$ cat config.mk
export PLATFORM = asap7
export DESIGN_NAME = pipeline_flush_ctrl_flat
export DESIGN_NICKNAME = d
export VERILOG_FILES = /design/src/rtl/pipeline_flush_ctrl_pkg.sv /design/src/rtl/pipeline_flush_ctrl_if.sv /design/src/rtl/pipeline_flush_ctrl_arbiter.sv /design/src/rtl/pipeline_flush_ctrl.sv /design/src/flat_wrapper.sv
export SDC_FILE = /design/constraint.sdc
export NUM_CORES = 1
export LEC_CHECK = 0
export ABC_AREA = 1
export BUFFER_PORTS_ARGS = -buffer_cell BUFx2_ASAP7_75t_R
export CELL_PAD_IN_SITES_DETAIL_PLACEMENT = 2
export CELL_PAD_IN_SITES_GLOBAL_PLACEMENT = 2
export CORE_MARGIN = 3
export CORE_UTILIZATION = 30
export CORNER = TC
export DETAILED_ROUTE_END_ITERATION = 10
export GPL_TIMING_DRIVEN = 0
export HOLD_SLACK_MARGIN = 8.0
export PLACE_DENSITY = 0.78
export SLEW_MARGIN = 20
export SYNTH_ARGS = -nofsm -noshare
export SYNTH_HDL_FRONTEND = slang
export SYNTH_SLANG_ARGS = --single-unit
$ cat constraint.sdc
# times in ps, capacitances in fF
create_clock -name clk -period 660 [get_ports clk]
set_input_delay 132 -clock clk [delete_from_list [all_inputs] [get_ports clk]]
set_output_delay 132 -clock clk [all_outputs]
set_load 3 [all_outputs]
$ cat src/rtl/pipeline_flush_ctrl_pkg.sv
// Shared types and helpers for the pipeline flush/redirect controller.
package pipeline_pkg;

    typedef enum logic [1:0] {
        IDLE  = 2'd0,
        FLUSH = 2'd1,
        OFFER = 2'd2
    } flush_state_t;

    // Index width for an n-entry select, never narrower than one bit.
    function automatic int idx_bits(input int n);
        return (n > 1) ? $clog2(n) : 1;
    endfunction

    // Stage index type for the default five-stage core.
    localparam int DefNumStages = 5;
    typedef logic [$clog2(DefNumStages)-1:0] stage_idx_t;

endpackage

$ cat src/rtl/pipeline_flush_ctrl_if.sv
// Redirect request / flush / next-PC bundle between the pipeline stages,
// the flush controller and fetch.
interface pipeline_flush_ctrl_if
    import pipeline_pkg::*;
#(
    parameter int WordSize   = 32,
    parameter int NumStages  = 5,
    parameter int NumSources = 2,
    parameter int CountWidth = 16
);
    localparam int StageWidth = idx_bits(NumStages);

    logic [NumSources-1:0]                 redir_valid;
    logic [NumSources-1:0][WordSize-1:0]   redir_pc;
    logic [NumSources-1:0][StageWidth-1:0] redir_stage;
    logic [NumStages-1:0]                  stage_flush;
    logic                                  npc_valid;
    logic [WordSize-1:0]                   npc;
    logic                                  npc_ready;
    logic                                  busy;
    logic [CountWidth-1:0]                 flush_count;

    // Requesting side: stages raising redirects plus fetch accepting npc.
    modport master (
        output redir_valid, redir_pc, redir_stage, npc_ready,
        input  stage_flush, npc_valid, npc, busy, flush_count
    );

    // Controller side.
    modport slave (
        input  redir_valid, redir_pc, redir_stage, npc_ready,
        output stage_flush, npc_valid, npc, busy, flush_count
    );

endinterface

$ cat src/rtl/pipeline_flush_ctrl_arbiter.sv
// Oldest-first select: among valid requests pick the highest stage index,
// lowest requester index on ties; out-of-range stage indices are ignored.
module redirect_arbiter
    import pipeline_pkg::*;
#(
    parameter int WordSize   = 32,
    parameter int NumStages  = 5,
    parameter int NumSources = 2,
    localparam int StageWidth = idx_bits(NumStages),
    localparam int SrcWidth   = idx_bits(NumSources)
)(
    input  logic [NumSources-1:0]                 req_valid,
    input  logic [NumSources-1:0][WordSize-1:0]   req_pc,
    input  logic [NumSources-1:0][StageWidth-1:0] req_stage,
    output logic                                  win_valid,
    output logic [SrcWidth-1:0]                   win_idx,
    output logic [WordSize-1:0]                   win_pc,
    output logic [StageWidth-1:0]                 win_stage
);

    // Linear scan; strict '>' keeps the lower index on equal stages.
    always_comb begin
        win_valid = 1'b0;
        win_idx   = '0;
        win_pc    = '0;
        win_stage = '0;
        for (int i = 0; i < NumSources; i++) begin
            if (req_valid[i] && (int'(req_stage[i]) < NumStages) &&
                (!win_valid || (req_stage[i] > win_stage))) begin
                win_valid = 1'b1;
                win_idx   = SrcWidth'(i);
                win_pc    = req_pc[i];
                win_stage = req_stage[i];
            end
        end
    end

endmodule

$ cat src/rtl/pipeline_flush_ctrl.sv
// Flush/redirect controller: accepts the oldest redirect, holds a flush mask
// over the younger stages for FlushCycles cycles, then offers the corrected
// PC to fetch. Older redirects preempt an in-progress flush or offer.
//
//  state | meaning
//  IDLE  | no redirect in progress
//  FLUSH | flush mask asserted, hold counter running down
//  OFFER | npc_valid asserted, waiting for npc_ready
module pipeline_flush_ctrl
    import pipeline_pkg::*;
#(
    parameter int WordSize    = 32,
    parameter int NumStages   = 5,
    parameter int NumSources  = 2,
    parameter int FlushCycles = 1,
    parameter int CountWidth  = 16
)(
    input logic                   clk,
    input logic                   rst,
    pipeline_flush_ctrl_if.slave  bus
);

    localparam int StageWidth = idx_bits(NumStages);
    localparam int SrcWidth   = idx_bits(NumSources);
    localparam int HoldWidth  = idx_bits(FlushCycles);
    localparam logic [HoldWidth-1:0] HoldLoad = HoldWidth'(FlushCycles - 1);

    flush_state_t          state_q, state_d;
    logic [WordSize-1:0]   pc_q;
    logic [StageWidth-1:0] stage_q;
    logic [HoldWidth-1:0]  hold_q;
    logic [CountWidth-1:0] count_q;

    logic                  win_valid;
    logic [SrcWidth-1:0]   win_idx;
    logic [WordSize-1:0]   win_pc;
    logic [StageWidth-1:0] win_stage;
    logic                  accept;

    redirect_arbiter #(
        .WordSize   (WordSize),
        .NumStages  (NumStages),
        .NumSources (NumSources)
    ) u_arb (
        .req_valid (bus.redir_valid),
        .req_pc    (bus.redir_pc),
        .req_stage (bus.redir_stage),
        .win_valid (win_valid),
        .win_idx   (win_idx),
        .win_pc    (win_pc),
        .win_stage (win_stage)
    );

    // In IDLE any redirect is taken; otherwise only a strictly older one,
    // since younger or equal stages are already covered by the flush.
    assign accept = win_valid && ((state_q == IDLE) || (win_stage > stage_q));

    // The reported winner must always be one of the asserted requesters.
    always_comb begin
        if (win_valid) begin
            assert (bus.redir_valid[win_idx]);
        end
    end

    // State register.
    always_ff @(posedge clk) begin
        if (rst) begin
            state_q <= IDLE;
        end else begin
            state_q <= state_d;
        end
    end

    // Next state; a preempt in OFFER overrides a same-cycle handshake.
    always_comb begin
        state_d = state_q;
        unique case (state_q)
            IDLE: begin
                if (accept) state_d = FLUSH;
            end
            FLUSH: begin
                if (accept)              state_d = FLUSH;
                else if (hold_q == '0)   state_d = OFFER;
            end
            OFFER: begin
                if (accept)              state_d = FLUSH;
                else if (bus.npc_ready)  state_d = IDLE;
            end
            default: state_d = IDLE;
        endcase
    end

    // Latched redirect, hold counter and saturating accept counter.
    always_ff @(posedge clk) begin
        if (rst) begin
            pc_q    <= '0;
            stage_q <= '0;
            hold_q  <= '0;
            count_q <= '0;
        end else if (accept) begin
            pc_q    <= win_pc;
            stage_q <= win_stage;
            hold_q  <= HoldLoad;
            if (count_q != '1) count_q <= count_q + CountWidth'(1);
        end else if ((state_q == FLUSH) && (hold_q != '0)) begin
            hold_q <= hold_q - HoldWidth'(1);
        end
    end

    // Outputs decode registered state only, so there is no input-to-output path.
    always_comb begin
        bus.stage_flush = '0;
        bus.npc_valid   = 1'b0;
        bus.busy        = (state_q != IDLE);
        if (state_q == FLUSH) begin
            for (int k = 0; k < NumStages; k++) begin
                bus.stage_flush[k] = (k < int'(stage_q));
            end
        end
        if (state_q == OFFER) begin
            bus.npc_valid = 1'b1;
        end
    end

    assign bus.npc         = pc_q;
    assign bus.flush_count = count_q;

endmodule

$ cat src/flat_wrapper.sv
// flat-port wrapper written by rule: the top's interface ports become plain ports
module pipeline_flush_ctrl_flat import pipeline_pkg::*;
#(
    parameter int WordSize    = 32,
    parameter int NumStages   = 5,
    parameter int NumSources  = 2,
    parameter int FlushCycles = 1,
    parameter int CountWidth  = 16
)
  (clk, rst, bus_redir_valid, bus_redir_pc, bus_redir_stage, bus_npc_ready, bus_stage_flush, bus_npc_valid, bus_npc, bus_busy, bus_flush_count);
  pipeline_flush_ctrl_if #(.WordSize(WordSize), .NumStages(NumStages), .NumSources(NumSources), .CountWidth(CountWidth)) bus_i ();
  input logic clk;
  input logic rst;
  input wire logic [$bits(bus_i.redir_valid)-1:0] bus_redir_valid;
  input wire logic [$bits(bus_i.redir_pc)-1:0] bus_redir_pc;
  input wire logic [$bits(bus_i.redir_stage)-1:0] bus_redir_stage;
  input wire logic [$bits(bus_i.npc_ready)-1:0] bus_npc_ready;
  output wire logic [$bits(bus_i.stage_flush)-1:0] bus_stage_flush;
  output wire logic [$bits(bus_i.npc_valid)-1:0] bus_npc_valid;
  output wire logic [$bits(bus_i.npc)-1:0] bus_npc;
  output wire logic [$bits(bus_i.busy)-1:0] bus_busy;
  output wire logic [$bits(bus_i.flush_count)-1:0] bus_flush_count;
  assign bus_i.redir_valid = bus_redir_valid;
  assign bus_i.redir_pc = bus_redir_pc;
  assign bus_i.redir_stage = bus_redir_stage;
  assign bus_i.npc_ready = bus_npc_ready;
  assign bus_stage_flush = bus_i.stage_flush;
  assign bus_npc_valid = bus_i.npc_valid;
  assign bus_npc = bus_i.npc;
  assign bus_busy = bus_i.busy;
  assign bus_flush_count = bus_i.flush_count;
  pipeline_flush_ctrl #(.WordSize(WordSize), .NumStages(NumStages), .NumSources(NumSources), .FlushCycles(FlushCycles), .CountWidth(CountWidth)) u_core (.clk(clk), .rst(rst), .bus(bus_i));
endmodule
==> impl_table.tex, run 1 <==
\begin{tabular}{lr}
\hline
Metric & Value \\
\hline
\multicolumn{2}{l}{\textbf{Run status}} \\
\quad Run status & completed \\
\multicolumn{2}{l}{\textbf{Yosys}} \\
\quad Synth unique cells & 21 \\
\quad Cell area after technology mapping & approximately 55 um2 \\
\quad Gate Count Post-Synth & between 400 and 500 \\
\quad Top cells by area, synth & DFFHQNx1, OAI21x1, NAND2x1 \\
\quad Average cell area after synthesis & between 0.1 and 0.15 um2 \\
\quad Area share of the leading cell type in the synthesized netlist & 0.289 \\
\quad Warnings from Yosys & 1 \\
\quad Syn Nets & approximately 540 \\
\quad Proportion of synthesized chip area in sequential cells & 0.289 \\
\quad Ranking of synthesized cells by instance count & NAND2x1, INVx1, OAI21x1, DFFHQNx1, AO21x1 \\
\quad Ys async rst share & 0 \\
\quad Area share of fa/ha/maj cells after synthesis & 0 \\
\quad Post-synthesis cell type with the largest combined area & DFFHQNx1 \\
\quad Complex-gate fraction of the synthesized area & 0.271 \\
\quad Most numerous cell in the Yosys netlist & NAND2x1 \\
\quad Register bit total from synthesis & 54 \\
\quad Dominant combinational cell family by area after synthesis & simple AND/OR/NAND/NOR gates \\
\quad Most frequently used flop master after synthesis & DFFHQNx1 \\
\quad Xor/xnor share of the synthesized area & 0.0323 \\
\quad Post-synthesis share of cell area spent on and, or, nand and nor gates & 0.305 \\
\multicolumn{2}{l}{\textbf{CTS}} \\
\quad Cts repair resizes & 0 \\
\quad Worst-skew pair later-pin latency & 61 ps \\
\quad \# clock sinks & 54 \\
\quad Buffers from clock root to sink, at most & 2 \\
\quad Post-CTS Hold Buffers & 0 \\
\quad TritonCTS clock tree & built \\
\quad Worst-path clk slew & 32 ps \\
\quad Root buffer cell & BUFx4 \\
\quad Number of CTS-inserted buffers & 5 \\
\quad Post CTS Setup Buffer Count & 0 \\
\quad H-tree lvl count & 2 \\
\multicolumn{2}{l}{\textbf{Timing}} \\
\quad Final worst-path cycle share & 0.714 \\
\quad Setup Total Neg Slack & 0 ps \\
\quad Number of endpoints with negative hold slack in the final report & 0 \\
\quad Total of endpoints with negative setup slack in the final report & 0 \\
\quad Final min period & 471 ps \\
\quad Setup repair after global routing missed its margin & false \\
\quad Pin slew with the least headroom to its limit & roughly 87 ps \\
\quad Relative slew slack & 0.728 \\
\quad Fin Clk Skew & around 4.0 ps \\
\quad Max-slew violations & 0 \\
\quad Achievable clock frequency & about 2.1 GHz \\
\multicolumn{2}{l}{\textbf{Setup path}} \\
\quad Crit. End Element & flop \\
\quad FF-to-FF Start & u\_core.bus.flush\_count[0]\$\_SDFFE\_PP0P\_ \\
\quad Reg2Reg Capture Point & u\_core.bus.flush\_count[10]\$\_SDFFE\_PP0P\_ \\
\quad Depth of the worst register-to-register path & 11 \\
\quad Setup Crit Path Kind & flop to flop \\
\quad Internal reg-to-reg setup slack & 189 ps \\
\quad Required time at the endpoint of the critical path & 707 ps \\
\quad Critical path launch point type & flop \\
\quad Largest fanout on the critical path & 10 \\
\quad Critical path data arrival time & a little over 500 ps \\
\multicolumn{2}{l}{\textbf{Floorplanning}} \\
\quad Die outline width & 19.5 um \\
\quad Total Die Area & $\sim$380 um2 \\
\quad Core Box Area & 178 um2 \\
\quad Die Y & between 15 and 20 um \\
\quad I/O pin cnt & 130 \\
\quad Initial standard-cell utilization of the core & 0.307 \\
\quad Number of standard-cell rows in the floorplan & 49 \\
\multicolumn{2}{l}{\textbf{Finish}} \\
\quad Share of cells above drive strength 1 & 0.317 \\
\quad Area added between synthesis and finish & 24.9\% \\
\quad Post-layout net count & 677 \\
\quad Antenna diode count & 0 \\
\quad Final Util & 0.383 \\
\quad Post-route cell area & slightly below 70 um2 \\
\multicolumn{2}{l}{\textbf{Pwr}} \\
\quad Fraction of power consumed by sequential logic & 0.363 \\
\quad Share of power burned in combinational logic & 0.410 \\
\quad Leakage power of the design & 55.4 nW \\
\quad Cell Pwr Density & 5080 nW/um2 \\
\quad Maximum VDD drop & 1520 uV \\
\quad Reported net switching power & 0.129 mW \\
\quad Proportion of total power due to net switching & 0.372 \\
\quad Internal Pwr Total & $\sim$0.22 mW \\
\quad Clock Power Share & 0.228 \\
\multicolumn{2}{l}{\textbf{Drt}} \\
\quad Post-Route WL & 1660 um \\
\quad Number of DRC violations after detailed-routing iteration 0 & 69 \\
\quad Routed vias & 4,248 \\
\quad M4 WL post-DR & between 100 and 150 um \\
\quad M2 routed wirelength after detailed routing & about 630 um \\
\quad Detailed-router iteration count before antenna repair & 3 \\
\quad Detail Route Antenna Nets & 0 \\
\quad DR WL/cell & 2.37 um \\
\quad Total DRC errors in the routed layout & 0 \\
\quad M3 Routed Length & 727 um \\
\quad Drt via density & 6.06 \\
\multicolumn{2}{l}{\textbf{Placed design}} \\
\quad Area after DPL & 66.7 um2 \\
\quad Routability Congestion & 0.536 \\
\quad HPWL after detailed placement & 1410 um \\
\quad I/O Buffers & 127 \\
\multicolumn{2}{l}{\textbf{Global route}} \\
\quad Total routing resource utilization after global routing & 0.0519 \\
\quad Wire length of the first global-routing pass & 2500 um \\
\quad Maximum number of pins on one net before global-route repair & 18 \\
\quad Sum of overflow across all layers after global routing & 0 \\
\quad Vias in the first global route & 4,487 \\
\multicolumn{2}{l}{\textbf{Hold path}} \\
\quad Number of cells on the worst hold path & 1 \\
\quad Hold EP & u\_core.stage\_q[2]\$\_SDFFE\_PP0P\_ \\
\quad Start point of the worst hold path & u\_core.stage\_q[2]\$\_SDFFE\_PP0P\_ \\
\quad Kind of path behind the tightest hold check & flop to flop \\
\multicolumn{2}{l}{\textbf{Run}} \\
\quad Max-capacitance violation count & 0 \\
\hline
\end{tabular}
## power by group through the flow
stage | combinational (mW) | sequential, mW | clock, mW
5_1_grt | 0.151 | 0.126 | 0.0835
2_1_floorplan | 0.108 | 0.129 | 0
6_report | 0.142 | 0.126 | 0.0788
3_5_place_dp | 0.145 | 0.130 | 0
3_3_place_gp | 0.143 | 0.130 | 0
4_1_cts | 0.145 | 0.126 | 0.0807
## logic make-up (layout without fill, tap and decap cells)
group | after synthesis | after routing
compound gates | 137 | 137
buf+inv | 101 | 236
flops | 54 | 54
simple gates | 165 | 165
xor+xnor | 11 | 11
## stage by stage
stage | std cells | hold slack, ps | power (mW) | worst slack [ps]
finish | 701 | 60.8 | 0.346 | 189
global route | 701 | 64.8 | 0.361 | 172
CTS | 701 | 61.5 | 0.352 | 189
detailed placement | 693 | 62.3 | 0.275 | 118
global placement | 693 | 61.6 | 0.273 | 124
floorplan | 468 | 58.4 | 0.237 | 185
## worst max path at each step
stage,from,endpoint,depth (start not counted),slack [ps]
6_report,u_core.bus.flush_count[0]$_SDFFE_PP0P_,u_core.bus.flush_count[10]$_SDFFE_PP0P_,11,189
5_1_grt,bus_redir_stage[1],u_core.bus.npc[5]$_SDFFE_PP0P_,15,172
4_1_cts,bus_redir_stage[1],u_core.bus.npc[25]$_SDFFE_PP0P_,15,189
3_5_place_dp,bus_redir_stage[1],u_core.bus.npc[25]$_SDFFE_PP0P_,15,118
3_3_place_gp,bus_redir_stage[1],u_core.bus.npc[22]$_SDFFE_PP0P_,15,124
2_1_floorplan,bus_redir_stage[0],u_core.bus.npc[22]$_SDFFE_PP0P_,14,185
## critical path, cell delays in order (launching register included)
cell and delay (ps):
DFFHQNx1 73, NOR2x1 32, NAND3x1 33, NOR3x1 38
NAND3x1 35, NOR3x1 36, NAND3x1 37, NOR3x1 32
NAND3x1 51, BUFx3 52, NAND3x1 18, AOI21x1 14
## per-layer routing
metal	GRT usage	up-vias	share of wire
M6	0	0	0
M5	0.0347	0	0.11
M7	0	-	0
M2	0.101	2225	0.38
M3	0.0973	161	0.44
M4	0.0227	85	0.078
M1	-	1777	-
## sequential cells by signal (all words and copies together) (netlist names)
name / count
u_core.bus.flush_count: 16
u_core.bus.npc: 32
u_core.hold_q: 1
u_core.stage_q: 3
u_core.state_q: 2
## placed cells by master, fill, tap and decap left out, drive strengths merged
master,Yosys,layout
DFFHQN,54,54
NOR2,19,19
OA21,7,7
AO21,40,40
NAND2,77,77
AND4,2,2
AO22,2,2
BUF,30,164
AOI21,26,26
NOR3,6,6
AND3,34,34
XOR2,11,11
AND2,4,4
OAI21,61,61
OAI22,1,1
NAND3,23,23
INV,71,72
## layout make-up
cell class	instances	area (um2)
clock buffers	7	1.39
flip-flops and latches	54	15.7
fillers	1155	110
well taps	98	2.86
clock inverters	1	0.0729
repair buffers	127	9.26
plain buffers	30	2.48
multi-input cells	313	33.2
inverters	71	3.15
Note: power is estimated with default switching activity, not from simulation.
==> run 2: changes to the inputs <==
==> constraint.sdc (replaced) <==
# times in ps, capacitances in fF
create_clock -name clk -period 470 [get_ports clk]
set_input_delay 94 -clock clk [delete_from_list [all_inputs] [get_ports clk]]
set_output_delay 94 -clock clk [all_outputs]
set_load 3 [all_outputs]
==> run 2 against run 1 <==
  * Clock power up 40%
  * Clock skew about the same
  * Utilization is 0.25 points higher
  * Final area grew 0.66%
  * Routed wire length increased by 0.30%
==> impl_table.tex, run 2 (synthesis gave the netlist of run 1 again) <==
\begin{tabular}{lr}
\hline
Metric & Value \\
\hline
\multicolumn{2}{l}{\textbf{Global route}} \\
\quad Vias in the first global route & 4,487 (unchanged) \\
\quad Maximum number of pins on one net before global-route repair & 18 (unchanged) \\
\quad Sum of overflow across all layers after global routing & 0 (unchanged) \\
\quad Wire length of the first global-routing pass & 2500 um (unchanged) \\
\quad Total routing resource utilization after global routing & 0.0519 (unchanged) \\
\multicolumn{2}{l}{\textbf{Finish}} \\
\quad Post-route cell area & 68.6 um2 (was 68.1 um2) \\
\quad Sequential standard cell area & 15.7 um2 (unchanged) \\
\quad Commonest non-fill, non-tap cells in the layout & BUFx2, NAND2x1, INVx1 (unchanged) \\
\quad Area of the multi-input gates & 33.4 um2 (was 33.2 um2) \\
\quad Final-layout fill cell count & 1,160 (was 1,155) \\
\quad Area added between synthesis and finish & 25.7\% (was 24.9\%) \\
\quad Most common library cell in the layout ignoring fill and taps & BUFx2 (unchanged) \\
\quad Final Util & 0.385 (was 0.383) \\
\quad Post-layout net count & 680 (was 677) \\
\quad Share of cells above drive strength 1 & 0.323 (was 0.317) \\
\quad Antenna diode count & 0 (unchanged) \\
\quad Flip-flop count of the largest register, all copies and words added & 32 (unchanged) \\
\quad Non-filler instance count after layout & 704 (was 701) \\
\multicolumn{2}{l}{\textbf{Floorplanning}} \\
\quad Core Box Area & 178 um2 (unchanged) \\
\quad Die outline width & 19.5 um (unchanged) \\
\quad Die Y & 19.5 um (unchanged) \\
\quad Initial standard-cell utilization of the core & 0.307 (unchanged) \\
\quad Total Die Area & 380 um2 (unchanged) \\
\quad Number of standard-cell rows in the floorplan & 49 (unchanged) \\
\quad I/O pin cnt & 130 (unchanged) \\
\multicolumn{2}{l}{\textbf{Drt}} \\
\quad Routed vias & 4,261 (was 4,248) \\
\quad Post-Route WL & 1670 um (was 1660 um) \\
\quad Total DRC errors in the routed layout & 0 (unchanged) \\
\quad Drt via density & 6.05 (was 6.06) \\
\quad Detail Route Antenna Nets & 0 (unchanged) \\
\quad Number of DRC violations after detailed-routing iteration 0 & 68 (was 69) \\
\quad Detailed-router iteration count before antenna repair & 2 (was 3) \\
\quad DR WL/cell & 2.37 um (about the same) \\
\multicolumn{2}{l}{\textbf{Timing}} \\
\quad Setup repair after global routing missed its margin & false (unchanged) \\
\quad Total of endpoints with negative setup slack in the final report & 0 (unchanged) \\
\quad Final min period & 451 ps (was 471 ps) \\
\quad Post-route worst hold slack & 57.3 ps (was 60.8 ps) \\
\quad Pin slew with the least headroom to its limit & 81.4 ps (was 86.9 ps) \\
\quad Achievable clock frequency & 2.22 GHz (was 2.12 GHz) \\
\quad Fin Clk Skew & 3.98 ps (about the same) \\
\quad Crit path setup slack, layout & 18.9 ps (was 189 ps) \\
\quad Max-slew violations & 0 (unchanged) \\
\quad Setup Total Neg Slack & 0 ps (unchanged) \\
\quad Final worst-path cycle share & 0.960 (was 0.714) \\
\quad Number of endpoints with negative hold slack in the final report & 0 (unchanged) \\
\quad Relative slew slack & 0.746 (was 0.728) \\
\multicolumn{2}{l}{\textbf{Setup path}} \\
\quad Critical path data arrival time & 499 ps (was 519 ps) \\
\quad Setup Crit Path Kind & flop to flop (unchanged) \\
\quad Internal reg-to-reg setup slack & 19 ps (was 189 ps) \\
\quad Stage delay of the slowest cell on the critical path & 73 ps (about the same) \\
\quad Critical path cell sequence & NOR2x1 -> NAND3x1 -> NOR3x1 -> NAND3x1 -> NOR3x1 -> NAND3x1 -> NOR3x1 -> NAND3x2 -> BUFx3 -> NAND3x1 -> AOI21x1 (was NOR2x1 -> NAND3x1 -> NOR3x1 -> NAND3x1 -> NOR3x1 -> NAND3x1 -> NOR3x1 -> NAND3x1 -> BUFx3 -> NAND3x1 -> AOI21x1) \\
\quad CP max stage cell & DFFHQNx1 (unchanged) \\
\quad Dominant cell type by count on the critical path & NAND3x1 (unchanged) \\
\quad Crit. End Element & flop (unchanged) \\
\quad Largest fanout on the critical path & 10 (unchanged) \\
\quad Required time at the endpoint of the critical path & 517 ps (was 707 ps) \\
\quad Critical path launch point type & flop (unchanged) \\
\quad Depth of the worst register-to-register path & 11 (unchanged) \\
\multicolumn{2}{l}{\textbf{Placed design}} \\
\quad Area after DPL & 66.7 um2 (unchanged) \\
\quad Routability Congestion & 0.536 (unchanged) \\
\quad HPWL after detailed placement & 1410 um (unchanged) \\
\quad Count of placed standard cells including taps & 693 (unchanged) \\
\quad Post-placement setup slack & -34.2 ps (was 118 ps) \\
\quad I/O Buffers & 127 (unchanged) \\
\multicolumn{2}{l}{\textbf{Run status}} \\
\quad Run status & completed (unchanged) \\
\multicolumn{2}{l}{\textbf{Hold path}} \\
\quad Number of cells on the worst hold path & 2 (was 1) \\
\quad Kind of path behind the tightest hold check & primary input to flop (was flop to flop) \\
\multicolumn{2}{l}{\textbf{Pwr}} \\
\quad Cell Pwr Density & 7090 nW/um2 (was 5080 nW/um2) \\
\quad Leakage power of the design & 56.1 nW (was 55.4 nW) \\
\quad Post-route total power & 0.486 mW (was 0.346 mW) \\
\quad Maximum VDD drop & 2840 uV (was 1520 uV) \\
\multicolumn{2}{l}{\textbf{CTS}} \\
\quad \# clock sinks & 54 (unchanged) \\
\quad Buffers from clock root to sink, at most & 2 (unchanged) \\
\quad Number of CTS-inserted buffers & 5 (unchanged) \\
\quad Root buffer cell & BUFx4 (unchanged) \\
\quad H-tree lvl count & 2 (unchanged) \\
\quad Worst-path clk slew & 32 ps (about the same) \\
\quad Worst-skew pair later-pin latency & 61 ps (about the same) \\
\quad TritonCTS clock tree & built (unchanged) \\
\multicolumn{2}{l}{\textbf{Run}} \\
\quad Max-capacitance violation count & 0 (unchanged) \\
\hline
\end{tabular}
-- run 2: report_power, final --
| group | switching [mW] | internal [mW] | leakage [nW] | total (mW) |
|---|---|---|---|---|
| combinational | 0.120 | 0.0790 | 41.9 | 0.199 |
| clock | 0.0479 | 0.0625 | 2.11 | 0.110 |
| sequential | 0.0126 | 0.164 | 12.1 | 0.176 |
| total | 0.181 | 0.305 | 56.1 | 0.486 |
-- run 2: repair_timing --
item                                    in CTS  in global routing
gates resized for setup                      0                  2
setup buffers                                0                  3
endpoints found under the setup margin       0                 11
hold buffers                                 0                  0
-- run 2: area by class of cell --
type                            instances  share of cell area
Clock inverter                          1             0.00106
Sequential cell                        54               0.230
Tap cell                               98              0.0417
Timing Repair Buffer                  130               0.139
Buffer                                 30              0.0361
Multi-Input combinational cell        313               0.486
Clock buffer                            7              0.0202
Inverter                               71              0.0459
-- run 2: final timing paths --
check,start,to
worst max-delay path,u_core.bus.flush_count[0]$_SDFFE_PP0P_,u_core.bus.flush_count[10]$_SDFFE_PP0P_
worst min-delay path,rst,u_core.stage_q[0]$_SDFFE_PP0P_
worst max register to register,u_core.bus.flush_count[0]$_SDFFE_PP0P_,u_core.bus.flush_count[10]$_SDFFE_PP0P_
worst min register to register,u_core.stage_q[2]$_SDFFE_PP0P_,u_core.stage_q[2]$_SDFFE_PP0P_
-- run 2: metal layers --
metal,routed length (um),GRT usage,vias up,part of all wire
M4,127,0.0227,88,0.076
M3,736,0.0973,161,0.44
M6,0,0,0,0
M2,628,0.101,2230,0.38
M5,176,0.0347,0,0.11
M1,-,-,1782,-
M7,0,0,-,0
-- run 2: worst max-delay path, delay by kind of cell (launching register included) --
family,cells,cell delay (ps)
AND/OR/NAND/NOR,9,297
buffers and inverters,1,46
AO/OA/AOI/OAI,1,14
flip-flops,1,73
==> run 3: changes to the inputs <==
--- a/config.mk
+++ b/config.mk
@@ -7,15 +7,13 @@
 export LEC_CHECK = 0
 export ABC_AREA = 1
 export BUFFER_PORTS_ARGS = -buffer_cell BUFx2_ASAP7_75t_R
-export CELL_PAD_IN_SITES_DETAIL_PLACEMENT = 2
-export CELL_PAD_IN_SITES_GLOBAL_PLACEMENT = 2
 export CORE_MARGIN = 3
 export CORE_UTILIZATION = 30
 export CORNER = TC
 export DETAILED_ROUTE_END_ITERATION = 10
 export GPL_TIMING_DRIVEN = 0
 export HOLD_SLACK_MARGIN = 8.0
-export PLACE_DENSITY = 0.78
+export PLACE_DENSITY = 0.53
 export SLEW_MARGIN = 20
 export SYNTH_ARGS = -nofsm -noshare
 export SYNTH_HDL_FRONTEND = slang
==> run 3 against run 2 <==
  * Via count is 0.28% higher
  * Largest power group unchanged
  * Die area stayed put
  * Utilization is 0.21 points lower
  * Register-to-register slack better by 13 ps
  * Clock power is 10% lower
  * Sequential power hardly changed
  * Setup slack better by 13 ps
  * Total power is 2.4% lower
  * Clock-buffer cell count stayed put
  * Combinational power hardly changed
  * Flip-flop and latch count stayed put
==> impl_table.tex, run 3 (synthesis gave the netlist of run 1 again) <==
\begin{tabular}{lr}
\hline
Metric & Value \\
\hline
\multicolumn{2}{l}{\textbf{Drt}} \\
\quad Number of DRC violations after detailed-routing iteration 0 & 73 (was 68) \\
\quad Routed vias & 4,273 (was 4,261) \\
\quad DR WL/cell & 2.19 um (was 2.37 um) \\
\quad Drt via density & 6.09 (was 6.05) \\
\quad Detail Route Antenna Nets & 0 (unchanged) \\
\quad Post-Route WL & 1530 um (was 1670 um) \\
\quad Detailed-router iteration count before antenna repair & 2 (unchanged) \\
\quad Total DRC errors in the routed layout & 0 (unchanged) \\
\multicolumn{2}{l}{\textbf{Setup path}} \\
\quad CP max stage cell & DFFHQNx1 (unchanged) \\
\quad Largest fanout on the critical path & 10 (unchanged) \\
\quad Critical path launch point type & flop (unchanged) \\
\quad Internal reg-to-reg setup slack & 32 ps (was 19 ps) \\
\quad Required time at the endpoint of the critical path & 527 ps (was 517 ps) \\
\quad Setup Crit Path Kind & flop to flop (unchanged) \\
\quad Crit. End Element & flop (unchanged) \\
\quad Stage delay of the slowest cell on the critical path & 67 ps (was 73 ps) \\
\quad Critical path data arrival time & 495 ps (was 499 ps) \\
\quad Critical path cell sequence & NOR2x1 -> NAND3x1 -> NOR3x1 -> NAND3x1 -> NOR3x1 -> NAND3x1 -> NOR3x1 -> NAND2x1 -> NOR2x2 -> BUFx6f -> OAI21x1 -> AOI21x1 (was NOR2x1 -> NAND3x1 -> NOR3x1 -> NAND3x1 -> NOR3x1 -> NAND3x1 -> NOR3x1 -> NAND3x2 -> BUFx3 -> NAND3x1 -> AOI21x1) \\
\multicolumn{2}{l}{\textbf{Pwr}} \\
\quad Post-route total power & 0.474 mW (was 0.486 mW) \\
\quad Cell Pwr Density & 6950 nW/um2 (was 7090 nW/um2) \\
\quad Leakage power of the design & 55.3 nW (was 56.1 nW) \\
\quad Maximum VDD drop & 1580 uV (was 2840 uV) \\
\multicolumn{2}{l}{\textbf{Finish}} \\
\quad Most common library cell in the layout ignoring fill and taps & BUFx2 (unchanged) \\
\quad Area added between synthesis and finish & 25.0\% (was 25.7\%) \\
\quad Commonest non-fill, non-tap cells in the layout & BUFx2, NAND2x1, INVx1 (unchanged) \\
\quad Flip-flop count of the largest register, all copies and words added & 32 (unchanged) \\
\quad Antenna diode count & 0 (unchanged) \\
\quad Share of cells above drive strength 1 & 0.321 (was 0.323) \\
\quad Non-filler instance count after layout & 702 (was 704) \\
\quad Post-layout net count & 678 (was 680) \\
\multicolumn{2}{l}{\textbf{Run status}} \\
\quad Run status & completed (unchanged) \\
\multicolumn{2}{l}{\textbf{Timing}} \\
\quad Final worst-path cycle share & 0.932 (was 0.960) \\
\quad Number of endpoints with negative hold slack in the final report & 0 (unchanged) \\
\quad Pin slew with the least headroom to its limit & 82.4 ps (was 81.4 ps) \\
\quad Setup repair after global routing missed its margin & false (unchanged) \\
\quad Max-slew violations & 0 (unchanged) \\
\quad Post-route worst hold slack & 54.8 ps (was 57.3 ps) \\
\quad Achievable clock frequency & 2.28 GHz (was 2.22 GHz) \\
\quad Relative slew slack & 0.742 (was 0.746) \\
\quad Final min period & 438 ps (was 451 ps) \\
\quad Fin Clk Skew & 3.81 ps (was 3.98 ps) \\
\quad Total of endpoints with negative setup slack in the final report & 0 (unchanged) \\
\multicolumn{2}{l}{\textbf{CTS}} \\
\quad TritonCTS clock tree & built (unchanged) \\
\quad Buffers from clock root to sink, at most & 2 (unchanged) \\
\quad Root buffer cell & BUFx4 (unchanged) \\
\quad Worst-path clk slew & 31 ps (was 32 ps) \\
\quad Worst-skew pair later-pin latency & 61 ps (about the same) \\
\quad H-tree lvl count & 2 (unchanged) \\
\quad Number of CTS-inserted buffers & 5 (unchanged) \\
\quad \# clock sinks & 54 (unchanged) \\
\multicolumn{2}{l}{\textbf{Run}} \\
\quad Max-capacitance violation count & 0 (unchanged) \\
\multicolumn{2}{l}{\textbf{Global route}} \\
\quad Sum of overflow across all layers after global routing & 0 (unchanged) \\
\quad Maximum number of pins on one net before global-route repair & 18 (unchanged) \\
\quad Wire length of the first global-routing pass & 2370 um (was 2500 um) \\
\quad Vias in the first global route & 4,190 (was 4,487) \\
\quad Total routing resource utilization after global routing & 0.0487 (was 0.0519) \\
\multicolumn{2}{l}{\textbf{Floorplanning}} \\
\quad I/O pin cnt & 130 (unchanged) \\
\quad Total Die Area & 380 um2 (unchanged) \\
\quad Die outline width & 19.5 um (unchanged) \\
\quad Initial standard-cell utilization of the core & 0.307 (unchanged) \\
\quad Number of standard-cell rows in the floorplan & 49 (unchanged) \\
\quad Core Box Area & 178 um2 (unchanged) \\
\quad Die Y & 19.5 um (unchanged) \\
\multicolumn{2}{l}{\textbf{Placed design}} \\
\quad HPWL after detailed placement & 1290 um (was 1410 um) \\
\quad Count of placed standard cells including taps & 693 (unchanged) \\
\quad I/O Buffers & 127 (unchanged) \\
\quad Routability Congestion & 0.533 (was 0.536) \\
\multicolumn{2}{l}{\textbf{Hold path}} \\
\quad Kind of path behind the tightest hold check & primary input to flop (unchanged) \\
\hline
\end{tabular}
## run 3: changes by cell type in the layout (fill, tap and decap cells not counted)
| cell | before | now |
|---|---|---|
| BUFx3 | 8 | 6 |
| BUFx10 | 0 | 1 |
| BUFx24 | 2 | 1 |
| INVx3 | 1 | 0 |
| INVx5 | 0 | 1 |
## run 3: cell type report
| type | count | area [um2] |
|---|---|---|
| clock inverter | 1 | 0.102 |
| buffer | 30 | 2.48 |
| multi-input combinational | 313 | 33.4 |
| fill | 948 | 110 |
| inverter | 71 | 3.15 |
| timing repair buffer | 128 | 9.35 |
| sequential | 54 | 15.7 |
| clock buffer | 7 | 1.15 |
| tap | 98 | 2.86 |
## run 3: metrics by stage
stage	setup WS, ps	area [um2]	util	TNS [ps]
2_1_floorplan	33.5	54.5	-	0
3_3_place_gp	-28.1	66.7	0.375	-1102
3_5_place_dp	-31.5	66.7	0.375	-1270
4_1_cts	10.4	67.9	0.382	0
5_1_grt	11.2	68.2	0.383	0
6_report	32.1	68.2	0.383	0
## run 3: repair_timing
item | CTS | global route
setup endpoints to repair | 0 | 11
setup buffers | 0 | 1
hold buffers | 0 | 0
resized for setup | 0 | 2
## run 3: metal layers
layer  up-vias  GRT usage  wire [um]
M7           -          0          0
M6           0          0          0
M5           2     0.0320        159
M4          87     0.0242        138
M3         198     0.0888        659
M2        2208     0.0951        577
M1        1778          -          -
## run 3: power by group
part	internal (mW)	total, mW	switching (mW)
logic	0.0796	0.200	0.120
clock network	0.0508	0.0985	0.0477
registers	0.164	0.176	0.0122
total	0.294	0.474	0.180
## run 3: path summary, 6_finish.rpt
kind         cells after the start                                     end                                    from
min                              2          u_core.stage_q[0]$_SDFFE_PP0P_                                     rst
min reg2reg                      1          u_core.stage_q[2]$_SDFFE_PP0P_          u_core.stage_q[2]$_SDFFE_PP0P_
max                             12  u_core.bus.flush_count[8]$_SDFFE_PP0P_  u_core.bus.flush_count[1]$_SDFFE_PP0P_
max reg2reg                     12  u_core.bus.flush_count[8]$_SDFFE_PP0P_  u_core.bus.flush_count[1]$_SDFFE_PP0P_
## run 3: worst max-delay path, delay by kind of cell (launching register included)
family	cells	cell delay (ps)
flops	1	67
compound gates	2	32
simple gates	9	296
buf+inv	1	33
